--- src/rtl/ghost_mode_sched.sv ---
// ghost_mode_sched: scatter/chase/frightened mode scheduler for the ghost AI.
//   clk          : system clock
//   reset_n      : asynchronous active-low reset
//   tick         : one-cycle 60 Hz movement strobe
//   game_start   : one-cycle pulse, (re)starts the schedule from phase 0
//   power_pellet : one-cycle pulse, energizer eaten
//   isScatter    : ghosts target their corners
//   isChase      : ghosts target their chase tiles
//   isFrightened : frightened mode
//   reverse      : one-cycle pulse, all ghosts reverse direction
//   phase        : current schedule phase 0..7 (7 = endless chase)
//   releaseFlags : sticky per-ghost house-release flags
module ghost_mode_sched #(
   parameter int SCAT_LONG  = 420,
   parameter int SCAT_SHORT = 300,
   parameter int CHASE_LEN  = 1200,
   parameter int FRIGHT_LEN = 360,
   parameter int REL1       = 60,
   parameter int REL2       = 240,
   parameter int REL3       = 300
) (
   input  logic       clk,
   input  logic       reset_n,
   input  logic       tick,
   input  logic       game_start,
   input  logic       power_pellet,
   output logic       isScatter,
   output logic       isChase,
   output logic       isFrightened,
   output logic       reverse,
   output logic [2:0] phase,
   output logic [3:0] releaseFlags
);
   typedef enum logic [1:0] {IDLE, RUN, FRIGHT} stateType;

   localparam logic [10:0] LONG_LEN  = 11'(SCAT_LONG);
   localparam logic [10:0] SHORT_LEN = 11'(SCAT_SHORT);
   localparam logic [10:0] CHASE_L   = 11'(CHASE_LEN);
   localparam logic [8:0]  FRIGHT_L  = 9'(FRIGHT_LEN);
   localparam logic [8:0]  R1        = 9'(REL1);
   localparam logic [8:0]  R2        = 9'(REL2);
   localparam logic [8:0]  R3        = 9'(REL3);

   stateType    state;
   logic [10:0] phaseTimer;
   logic [8:0]  frightTimer;
   logic [8:0]  relCnt;
   logic [10:0] phaseLen;
   logic [10:0] phaseInc;
   logic [8:0]  relNext;
   logic [3:0]  relSet;
   logic        lastPhase;

   always_comb begin
      phaseLen  = phase[0] ? CHASE_L : (phase < 3'd4 ? LONG_LEN : SHORT_LEN);
      phaseInc  = phaseTimer + 11'd1;
      lastPhase = phase == 3'd7;
      relNext   = (relCnt == 9'd511) ? relCnt : relCnt + 9'd1;
      relSet    = {relNext >= R3, relNext >= R2, relNext >= R1, 1'b0};
   end

   always_ff @(posedge clk or negedge reset_n)
      if (!reset_n) begin
         state        <= IDLE;
         phase        <= 3'd0;
         phaseTimer   <= 11'd0;
         frightTimer  <= 9'd0;
         relCnt       <= 9'd0;
         releaseFlags <= 4'b0000;
         reverse      <= 1'b0;
         isScatter    <= 1'b0;
         isChase      <= 1'b0;
         isFrightened <= 1'b0;
      end else begin
         reverse <= 1'b0;
         if (game_start) begin
            state        <= RUN;
            phase        <= 3'd0;
            phaseTimer   <= 11'd0;
            frightTimer  <= 9'd0;
            relCnt       <= 9'd0;
            releaseFlags <= 4'b0001;
            isScatter    <= 1'b1;
            isChase      <= 1'b0;
            isFrightened <= 1'b0;
         end else begin
            // release counting keeps running while frightened
            if (state != IDLE && tick) begin
               relCnt       <= relNext;
               releaseFlags <= releaseFlags | relSet;
            end
            case (state)
               RUN:
                  // a pellet swallows any coincident phase advance; its own reverse is the only one
                  if (power_pellet) begin
                     state        <= FRIGHT;
                     frightTimer  <= FRIGHT_L;
                     reverse      <= 1'b1;
                     isScatter    <= 1'b0;
                     isChase      <= 1'b0;
                     isFrightened <= 1'b1;
                  end else if (tick && !lastPhase) begin
                     if (phaseInc == phaseLen) begin
                        // next phase has the opposite parity of the current one
                        phaseTimer <= 11'd0;
                        phase      <= phase + 3'd1;
                        reverse    <= 1'b1;
                        isScatter  <= phase[0];
                        isChase    <= ~phase[0];
                     end else
                        phaseTimer <= phaseInc;
                  end
               FRIGHT:
                  if (power_pellet)
                     frightTimer <= FRIGHT_L;
                  else if (tick) begin
                     frightTimer <= frightTimer - 9'd1;
                     if (frightTimer == 9'd1) begin
                        state        <= RUN;
                        isFrightened <= 1'b0;
                        isScatter    <= ~phase[0];
                        isChase      <= phase[0];
                     end
                  end
               default: ;
            endcase
         end
      end
endmodule

--- config.mk ---
export PLATFORM = asap7
export DESIGN_NAME = ghost_mode_sched
export DESIGN_NICKNAME = d
export VERILOG_FILES = /design/src/rtl/ghost_mode_sched.sv
export SDC_FILE = /design/constraint.sdc
export NUM_CORES = 1
export LEC_CHECK = 0
export BUFFER_PORTS_ARGS = -buffer_cell BUFx2_ASAP7_75t_R
export CORE_MARGIN = 1.2
export CORE_UTILIZATION = 66
export CORNER = WC
export CTS_CLUSTER_SIZE = 14
export DETAILED_ROUTE_END_ITERATION = 7
export PLACE_DENSITY = 0.83
export SYNTH_ARGS = -nofsm -noshare
export SYNTH_HDL_FRONTEND = slang
export SYNTH_SLANG_ARGS = --single-unit
--- constraint.sdc ---
# times in ps, capacitances in fF
create_clock -name clk -period 1101 [get_ports clk]
set_input_delay 0 -clock clk [delete_from_list [all_inputs] [get_ports clk]]
set_output_delay 0 -clock clk [all_outputs]
set_load 5 [all_outputs]
==> results.md, run 1 <==
- Outcome: completed
- Post_cts resized: 0
- Synth Area per Inst: 0.139 um^2
- Slowest stage cell, crit path: DFFASRHQNx1
- Multi-input logic area: between 20 and 25 um^2
- Largest net degree at the start of global routing: 23
- Starting Density: ~68%
- Iteration-0 DRC Markers: 58
- R2r startpoint: phaseTimer[3]$_DFFE_PN0P_
- DR vias: 2858
- Worst Tran Pin Value: approximately 230 ps
- Cts bufs inserted: 5
- Final cell count without fillers: 402
- Die height: slightly above 10 um
- Vias in the first global route: ~2500
- CP arrival: between 700 and 800 ps
- Worst Setup Path Type: reg2reg
- Cell area after synthesis: approximately 39 um^2
- R2r setup slk: about 450 ps
- FP Rows: 28
- Setup-failing EPs final: 0
- H-Tree Depth: 2
- # fillers: approximately 300
- Die footprint: a little over 100 um^2
- Crit path cell chain: OR5x1 > NOR2x1 > XNOR2x2 > AO222x2 > OA211x2 > OR5x2 > NAND2x2
- WP buf/inv: 0
- # nets final: 350
- CTS tree: done
- CP Max Fanout: 14
- # diodes: 0
- Antenna-violating nets left: 0
- Yosys top cell by area: DFFASRHQNx1
- Gate Count Post-Synth: ~280
- Peak Freq: roughly 1500 MHz
- # Max-Cap Violations: 0
- Unrepaired setup endpoints after global routing: false
- CP startpoint: phaseTimer[3]$_DFFE_PN0P_
- Placed Cells: between 300 and 400
- Fin. Hold Viols: 0
- GRT Residual Overflow: 0
- DR DRC count: 0
- Yosys reg bits: 41
- Die W: 10.1 um
- RR Endpoint: phaseTimer[4]$_DFFE_PN0P_
- Design area: 44.2 um^2
- Post-synth cell types: 40
- Flip-flop and latch area: between 15 and 20 um^2
- Setup Skew: slightly below 10 ps
- Pleak: around 440 nW
- Avg WL per Cell: between 1.5 and 2 um
- Register area share after synthesis: between 30% and 40%
- Post-place setup slack: 449 ps
- Max Slew Vio Count: 0
- Slew HR: between 20% and 30%
- Worst Setup Start Kind: flop
- WL final: between 600 and 700 um
- Boundary Pins: 16
- Fin crit period: approximately 650 ps
- Skew-Pair Late Insertion Delay: ~83 ps
- Crit path max-delay family: simple AND/OR/NAND/NOR gates
- Post-synth ARST share: 100%
- R2R depth: 7
- Synth top cells by count: 41 x DFFASRHQNx1, 33 x INVx1, 26 x OR3x1
- Syn. warnings: 1
- Most numerous cell in the Yosys netlist: DFFASRHQNx1
- CTS Sinks: just over 40
- CP Depth: 7
- Area growth, synth to finish: 12.3%
- Post-DP HPWL: between 400 and 500 um
- Setup ws final: about 450 ps
- Register clock-pin slew on the reported worst setup and hold paths: ~63 ps
- Max VDD drop: between 0.0005 and 0.0006 V
- Worst setup endpoint: phaseTimer[4]$_DFFE_PN0P_
- Crit-path max cell delay: around 140 ps
- Routability congestion estimate: 0.588
- HP Class: in2reg
- CP Data Required Time: about 1200 ps
- Global-route wire length before repair: 1.15 mm
- Clk Tree Root Cell: BUFx2
- CP Capture Type: flop
- Post-place instance area: between 40 and 50 um^2
- Area of the core: about 58 um^2
- Layout cell share with drive strength beyond 1: roughly 27%
- Total GRT Usage: 8.62%
- Fin util: about 76%
- Buffers on Ports: 15
- Synth area leaders: DFFASRHQNx1 39%, OR3x1 5.8%, AO21x1 4.4%, OA21x2 4.4%, AOI21x1 3.9%
- CTS max path bufs: 2
- Drt first pass iters: 3
- Synth top area share: between 30% and 40%
- DR vias/cell: ~7.1
- Post-synth top flop: DFFASRHQNx1
- Final TNS setup: 0 ps
- PD cells: between 1500 and 2000 nW/um^2
- Hold Startpoint: tick
- Fin crit share: 59.5%
power by group:
group | switching (mW) | internal [mW] | total [mW] | leakage, nW
registers | 0.00263 | 0.0247 | 0.0274 | 81.8
logic | 0.0120 | 0.00777 | 0.0202 | 348
clock network | 0.0115 | 0.0100 | 0.0216 | 14.6
kinds of logic (layout without fill, tap and decap cells):
| group | count (synthesis) | in the layout | share of synthesized area (%) |
|---|---|---|---|
| AO/OA/AOI/OAI | 84 | 84 | 25.1 |
| other | 1 | 41 | 0.111 |
| buffers and inverters | 46 | 68 | 7.15 |
| flip-flops | 41 | 41 | 39.5 |
| AND/OR/NAND/NOR | 104 | 104 | 24.9 |
| XOR/XNOR | 8 | 8 | 3.30 |
repair_timing:
item                                   4_1_cts  5_1_grt
setup buffers                                0        0
setup endpoints to repair                    0        0
endpoints found under the hold margin       34        0
hold buffers                                11        0
worst register-to-register path, stage by stage (launching register included):
cell and delay (ps):
DFFASRHQNx1 139, OR5x1 118, NOR2x1 45, XNOR2x2 62, AO222x2 61, OA211x2 91
OR5x2 103, NAND2x2 19
flip-flops by register name (all words and copies together) (netlist names):
signal        flops
frightTimer       9
isChase           1
isFrightened      1
isScatter         1
phase             3
phaseTimer       11
relCnt            9
releaseFlags      4
reverse           1
state             1
cell type report:
type                       instances  area share, %
timing repair buffer              27           4.45
inverter                          33           3.27
tap                               56           3.70
multi-input combinational        196           47.4
clock buffer                       7           1.75
sequential                        41           35.2
tie                               41           4.06
clock inverter                     1          0.198
metrics by stage:
stage,hold WS (ps),total power [mW]
2_1_floorplan,-28.2,0.0440
3_3_place_gp,25.5,0.0472
3_5_place_dp,27.3,0.0475
4_1_cts,9.05,0.0691
5_1_grt,11.8,0.0715
6_report,11.5,0.0692
cells in the final DEF (no fill, tap or decap), types with 2 or more instances in the layout:
| cell type | Yosys | final |
|---|---|---|
| INVx1 | 33 | 33 |
| OAI22x1 | 4 | 4 |
| OA211x2 | 5 | 5 |
| AND4x1 | 4 | 4 |
| OR2x2 | 5 | 5 |
| OR4x1 | 4 | 4 |
| DFFASRHQNx1 | 41 | 41 |
| XOR2x2 | 5 | 5 |
| OA31x2 | 3 | 3 |
| NAND2x1 | 12 | 12 |
| AO21x1 | 20 | 20 |
| OAI21x1 | 12 | 12 |
| NAND3x1 | 2 | 2 |
| OR3x1 | 26 | 26 |
| NOR2x1 | 11 | 11 |
| AND3x1 | 15 | 15 |
| OR4x2 | 3 | 3 |
| AOI21x1 | 13 | 13 |
| OR5x1 | 2 | 2 |
| BUFx10 | 0 | 2 |
| TIEHIx1 | 1 | 41 |
| OR5x2 | 2 | 2 |
| AOI211x1 | 4 | 4 |
| AND2x2 | 13 | 13 |
| OA21x2 | 17 | 17 |
| XNOR2x2 | 2 | 2 |
| BUFx2 | 8 | 32 |
per-layer routing:
layer / up-vias / routed length (um) / GRT usage [%]
M5: 0 / 14 / 1.97
M2: 1592 / 245 / 19.0
M4: 18 / 57 / 1.94
M6: 0 / 0 / 0
M3: 172 / 376 / 18.7
M7: - / 0 / 0
M1: 1076 / - / -
worst min-delay path by stage:
stage,endpoint,cells past startpoint
floorplan,frightTimer[0]$_DFFE_PN0P_,0
global placement,phaseTimer[9]$_DFFE_PN0P_,1
detailed placement,phaseTimer[9]$_DFFE_PN0P_,1
CTS,releaseFlags[1]$_DFFE_PN0P_,4
global route,releaseFlags[1]$_DFFE_PN0P_,4
finish,releaseFlags[1]$_DFFE_PN0P_,4
Note: power is estimated with default switching activity, not from simulation.
==> run 2, diff against run 1 <==
CORE_UTILIZATION = 61   (was 66)
PLACE_DENSITY = 0.78   (was 0.83)
clock period = 620 ps   (was 1101 ps; I/O delays follow)
==> results.md, run 2 (synthesis results as in run 1) <==
- Outcome: completed
- CP Max Fanout: 11 (-3)
- Fin. Hold Viols: 0 (unchanged)
- H-Tree Depth: 2 (unchanged)
- Cts bufs inserted: 5 (unchanged)
- Die height: 10.4 um (+3.1%)
- Post-place setup slack: 19.2 ps (-430 ps)
- Worst Setup Start Kind: flop
- # fillers: 346 (+17%)
- DR DRC count: 0 (unchanged)
- Iteration-0 DRC Markers: 77 (+33%)
- Most common cell after layout, fill and taps aside: BUFx2
- Fin util: 72.7% (-3.5 points)
- DR vias/cell: 6.97 (-1.9%)
- Area growth, synth to finish: 14.8%
- Clk Tree Root Cell: BUFx2
- Vias in the first global route: 2617 (+3.5%)
- Largest net degree at the start of global routing: 29 (+26%)
- CTS max path bufs: 2 (unchanged)
- Worst Tran Pin Value: 188 ps (-38.9 ps)
- Fin crit share: 98.7% (+39 points)
- Post-DP HPWL: 510 um (+5.1%)
- PD cells: 2700 nW/um^2 (+73%)
- Die footprint: 109 um^2 (+6.2%)
- Fin crit period: 612 ps (-43.1 ps)
- Buffers on Ports: 15 (unchanged)
- Unrepaired setup endpoints after global routing: false
- Slew HR: 41.3% (+12 points)
- Comb power frac: 29.8% (+0.7 points)
- Setup ws final: 8.09 ps (-438 ps)
- Die W: 10.4 um (+3.1%)
- Reg with most FFs: phaseTimer
- Post_cts resized: 0 (unchanged)
- CTS Sinks: 41 (unchanged)
- M3 wire length: 361 um (-4.0%)
- Biggest regs: phaseTimer x11, frightTimer x9, relCnt x9
- Setup-failing EPs final: 0 (unchanged)
- Max Slew Vio Count: 0 (unchanged)
- Most frequent cells in the layout: 46 x BUFx2, 41 x DFFASRHQNx1, 41 x TIEHIx1, 33 x INVx1, 26 x OR3x1
- Total GRT Usage: 8.24% (-0.38 points)
- Boundary Pins: 16 (unchanged)
- Drt first pass iters: 4 (+1)
- Routability congestion estimate: 0.603 (+2.5%)
- Peak Freq: 1630 MHz (+7.0%)
- DR vias: 2908 (+1.7%)
- CP Data Required Time: 667 ps (-499 ps)
- Max VDD drop: 0.000942 V (+58%)
- Psw: 45.4 uW (+73%)
- Global-route wire length before repair: 1.21 mm (+5.1%)
- Design area: 45.2 um^2 (+2.2%)
- # nets final: 363 (+3.7%)
- Net Sw Frac: 37.1% (-0.76 points)
- Post-CTS setup buffer count: 0 (unchanged)
- CP arrival: 659 ps (-61 ps)
- Max reg flops: 11 (unchanged)
- Clock power share: 30.9% (-0.3 points)
- Area of the core: 62.2 um^2 (+7.2%)
- HP Class: in2reg
- Sequential share of power: 39.3% (-0.4 points)
- Avg WL per Cell: 1.69 um (-1.9%)
- Internal power: 76.4 uW (+80%)
- # diodes: 0 (unchanged)
- Starting Density: 63.3% (-4.6 points)
- CP Capture Type: flop
- Post-place instance area: 43.6 um^2 (+2.5%)
- CTS tree: done
- Pleak: 464 nW (+4.2%)
- Setup Skew: 9.50 ps (-0.175 ps)
- Register clock-pin slew on the reported worst setup and hold paths: 60 ps (-3 ps)
- Hold Worst Slack: 4.54 ps (-6.99 ps)
- Antenna-violating nets left: 0 (unchanged)
- Skew-Pair Late Insertion Delay: 81 ps (-2 ps)
- FP Rows: 29 (+3.6%)
- WL final: 706 um (+1.7%)
- Routed wl M4: 60 um (+5.3%)
- M2 WL: 269 um (+9.8%)
- Worst Setup Path Type: reg2reg
- Layout cell share with drive strength beyond 1: 30.1% (+2.6 points)
- GRT Residual Overflow: 0 (unchanged)
- # Max-Cap Violations: 0 (unchanged)
- Final TNS setup: 0 ps (unchanged)
run 2: metal layers:
metal	up-vias	track usage, %	share of wire [%]
M1	1102	-	-
M2	1612	19.4	38
M3	179	16.9	51
M4	15	1.91	8.5
M5	0	1.72	2.0
M6	0	0	0
M7	-	0	0
run 2: power by group through the flow:
stage | combinational (mW) | clock, mW | sequential (mW)
after global routing | 0.0385 | 0.0398 | 0.0484
after detailed placement | 0.0355 | 0 | 0.0493
final | 0.0364 | 0.0378 | 0.0480
after floorplan | 0.0287 | 0 | 0.0492
after CTS | 0.0363 | 0.0381 | 0.0480
after global placement | 0.0350 | 0 | 0.0492
run 2: cell type report:
type | count | area (um^2) | share of cell area [%]
Timing Repair Buffer | 40 | 2.92 | 6.45
Tie cell | 41 | 1.79 | 3.97
Tap cell | 58 | 1.69 | 3.74
Multi-Input combinational cell | 196 | 21.0 | 46.4
Sequential cell | 41 | 15.5 | 34.4
Inverter | 33 | 1.44 | 3.19
Clock buffer | 8 | 0.846 | 1.87
run 2: through the flow:
step	total power, mW	instances
floorplan	0.0779	324
finish	0.122	417
detailed placement	0.0847	399
global route	0.127	417
global placement	0.0842	399
CTS	0.122	417
run 2: what timing repair did:
item,in CTS,in global routing
setup endpoints to repair,0,1
endpoints found under the hold margin,27,0
hold buffers,10,0
run 2: path summary, 6_finish.rpt:
check / from / end / slack, ps / depth (start not counted)
worst max-delay path: phaseTimer[0]$_DFFE_PN0P_ / phaseTimer[8]$_DFFE_PN0P_ / 8 / 8
worst min-delay path: power_pellet / reverse$_DFF_PN0_ / 5 / 4
worst max register to register: phaseTimer[0]$_DFFE_PN0P_ / phaseTimer[8]$_DFFE_PN0P_ / 8 / 8
worst min register to register: releaseFlags[0]$_DFFE_PN0P_ / releaseFlags[0]$_DFFE_PN0P_ / 80 / 1
max in group asynchronous: reset_n / relCnt[1]$_DFFE_PN0P_ / 523 / 5
min in group asynchronous: reset_n / phase[2]$_DFFE_PN0P_ / 12 / 5
run 2: worst max-delay path, stage by stage, from the launching register on:
cell and delay, ps:
DFFASRHQNx1 103, OR5x1 101, NOR2x1 44, XNOR2x2 62, AO222x2 61, OA211x2 83
BUFx2 54, OA31x2 45, OAI22x1 23
==> run 3, diff against run 2 <==
--- a/config.mk
+++ b/config.mk
@@ -9,3 +9,3 @@
 export CORE_MARGIN = 1.2
-export CORE_UTILIZATION = 61
+export CORE_UTILIZATION = 45
 export CORNER = WC
@@ -13,3 +13,3 @@
 export DETAILED_ROUTE_END_ITERATION = 7
-export PLACE_DENSITY = 0.78
+export PLACE_DENSITY = 0.6
 export SYNTH_ARGS = -nofsm -noshare
==> constraint.sdc (replaced) <==
# times in ps, capacitances in fF
create_clock -name clk -period 620 [get_ports clk]
set_input_delay 31 -clock clk [delete_from_list [all_inputs] [get_ports clk]]
set_output_delay 31 -clock clk [all_outputs]
set_load 5 [all_outputs]
==> results.md, run 3 (synthesis results as in run 1) <==
- Outcome: completed
- Starting Density: 46.2% (-17 points)
- Fin crit period: 591 ps (-21.3 ps)
- Post_cts resized: 0 (unchanged)
- Routability congestion estimate: 0.551 (-8.7%)
- Area growth, synth to finish: 14.6%
- R2r setup slk: 29 ps (+21 ps)
- Unrepaired setup endpoints after global routing: false
- Area of the core: 85.3 um^2 (+37%)
- Clk Tree Root Cell: BUFx2
- Peak Freq: 1690 MHz (+3.6%)
- Biggest regs: phaseTimer x11, frightTimer x9, relCnt x9
- CP arrival: 641 ps (-18 ps)
- Cts bufs inserted: 5 (unchanged)
- Reg with most FFs: phaseTimer
- Die footprint: 138 um^2 (+27%)
- Post-CTS setup buffer count: 0 (unchanged)
- Max Slew Vio Count: 0 (unchanged)
- Clock power share: 31.7% (+0.8 points)
- CP Capture Type: flop
- CTS Sinks: 41 (unchanged)
- Buffers on Ports: 15 (unchanged)
- Antenna-violating nets left: 0 (unchanged)
- # Max-Cap Violations: 0 (unchanged)
- Sequential share of power: 39.1% (-0.2 points)
- CTS max path bufs: 2 (unchanged)
- Global-route wire length before repair: 1.24 mm (+2.5%)
- Slew HR: 53.7% (+12 points)
- Boundary Pins: 16 (unchanged)
- H-Tree Depth: 2 (unchanged)
- Total GRT Usage: 6.80% (-1.4 points)
- DR DRC count: 0 (unchanged)
- Hold Worst Slack: 4.99 ps (+0.451 ps)
- Setup-failing EPs final: 0 (unchanged)
- Setup Skew: 8.19 ps (-1.31 ps)
- FP Rows: 34 (+17%)
- Post-DP HPWL: 534 um (+4.7%)
- HP Class: in2async
- Comb power frac: 29.2% (-0.6 points)
- DR vias/cell: 6.78 (-2.7%)
- Fin. Hold Viols: 0 (unchanged)
- Layout cell share with drive strength beyond 1: 29.1% (-0.99 points)
- Largest net degree at the start of global routing: 22 (-24%)
- DR vias: 2863 (-1.5%)
- WL final: 743 um (+5.2%)
- CTS tree: done
- CP Data Required Time: 671 ps (+3 ps)
- Max reg flops: 11 (unchanged)
- Drt first pass iters: 3 (-1)
- Worst Tran Pin Value: 148 ps (-39.8 ps)
- Final TNS setup: 0 ps (unchanged)
- Fin crit share: 95.3% (-3.4 points)
- CP Max Fanout: 11 (unchanged)
- Fin util: 52.9% (-20 points)
- Register clock-pin slew on the reported worst setup and hold paths: 61 ps (about the same)
- # diodes: 0 (unchanged)
- Worst Setup Path Type: reg2reg
- # nets final: 358 (-1.4%)
- Die height: 11.8 um (+13%)
- Die W: 11.8 um (+13%)
- Iteration-0 DRC Markers: 72 (-6.5%)
- PD cells: 2720 nW/um^2 (+0.64%)
- Net Sw Frac: 37.7% (+0.59 points)
- Pleak: 459 nW (-0.89%)
- GRT Residual Overflow: 0 (unchanged)
- Max VDD drop: 0.000853 V (-9.4%)
- Avg WL per Cell: 1.76 um (+4.0%)
- Skew-Pair Late Insertion Delay: 82 ps (about the same)
- Most frequent cells in the layout: 41 x BUFx2, 41 x DFFASRHQNx1, 41 x TIEHIx1, 33 x INVx1, 26 x OR3x1
- Psw: 46.3 uW (+2.1%)
- Worst Setup Start Kind: flop
- Internal power: 76.0 uW (-0.47%)
- Vias in the first global route: 2606 (-0.42%)
==> run 3: changes by cell type in the layout (fill, tap and decap cells not counted) <==
cell	delta
BUFx2	-5
==> run 3: repair_timing <==
action | in CTS | in global routing
hold buffers | 3 | 0
hold endpoints to repair | 21 | 0
setup endpoints to repair | 0 | 0
==> run 3: critical path, stage by stage (launching register included) <==
cell and delay [ps]:
DFFASRHQNx1 103, OR5x1 92, NOR2x1 39, XNOR2x2 60
AO222x2 62, OA211x2 83, BUFx2 55, OA31x2 44
OAI22x1 21
==> run 3: area by class of cell <==
class | count | area, um^2
tap | 68 | 1.98
clock buffer | 8 | 0.846
timing repair buffer | 35 | 2.55
sequential | 41 | 15.5
multi-input combinational | 196 | 21.0
fill | 498 | 40.2
inverter | 33 | 1.44
tie | 41 | 1.79
==> run 3: final timing paths <==
check | from | end | depth (start not counted)
worst min-delay path | reset_n | phaseTimer[7]$_DFFE_PN0P_ | 3
worst max register to register | phaseTimer[2]$_DFFE_PN0P_ | phaseTimer[8]$_DFFE_PN0P_ | 8
worst max-delay path | phaseTimer[2]$_DFFE_PN0P_ | phaseTimer[8]$_DFFE_PN0P_ | 8
max in group asynchronous | reset_n | frightTimer[3]$_DFFE_PN0P_ | 3
min in group clk | tick | releaseFlags[1]$_DFFE_PN0P_ | 3
worst min register to register | releaseFlags[0]$_DFFE_PN0P_ | releaseFlags[0]$_DFFE_PN0P_ | 1
==> run 3: power groups by stage <==
stage               Clock (mW)  Combinational [mW]  Sequential [mW]
floorplan                    0              0.0287           0.0492
global route            0.0413              0.0380           0.0484
detailed placement           0              0.0357           0.0493
finish                  0.0389              0.0359           0.0480
CTS                     0.0394              0.0360           0.0480
global placement             0              0.0354           0.0492
==> run 3: per-stage QoR <==
stage / setup WS (ps) / cells / power [mW] / instance area [um^2]
2_1_floorplan: 24.2 / 324 / 0.0779 / 41.1
3_3_place_gp: 35.6 / 411 / 0.0846 / 44.0
3_5_place_dp: 35.1 / 411 / 0.0850 / 44.0
4_1_cts: 28.9 / 422 / 0.123 / 45.1
5_1_grt: 13.4 / 422 / 0.128 / 45.1
6_report: 29.4 / 422 / 0.123 / 45.1
==> run 3: metal layers <==
| metal | GRT usage [%] | wire [um] |
|---|---|---|
| M2 | 15.8 | 302 |
| M3 | 14.1 | 374 |
| M4 | 1.63 | 50 |
| M5 | 1.47 | 16 |
| M6 | 0 | 0 |
| M7 | 0 | 0 |
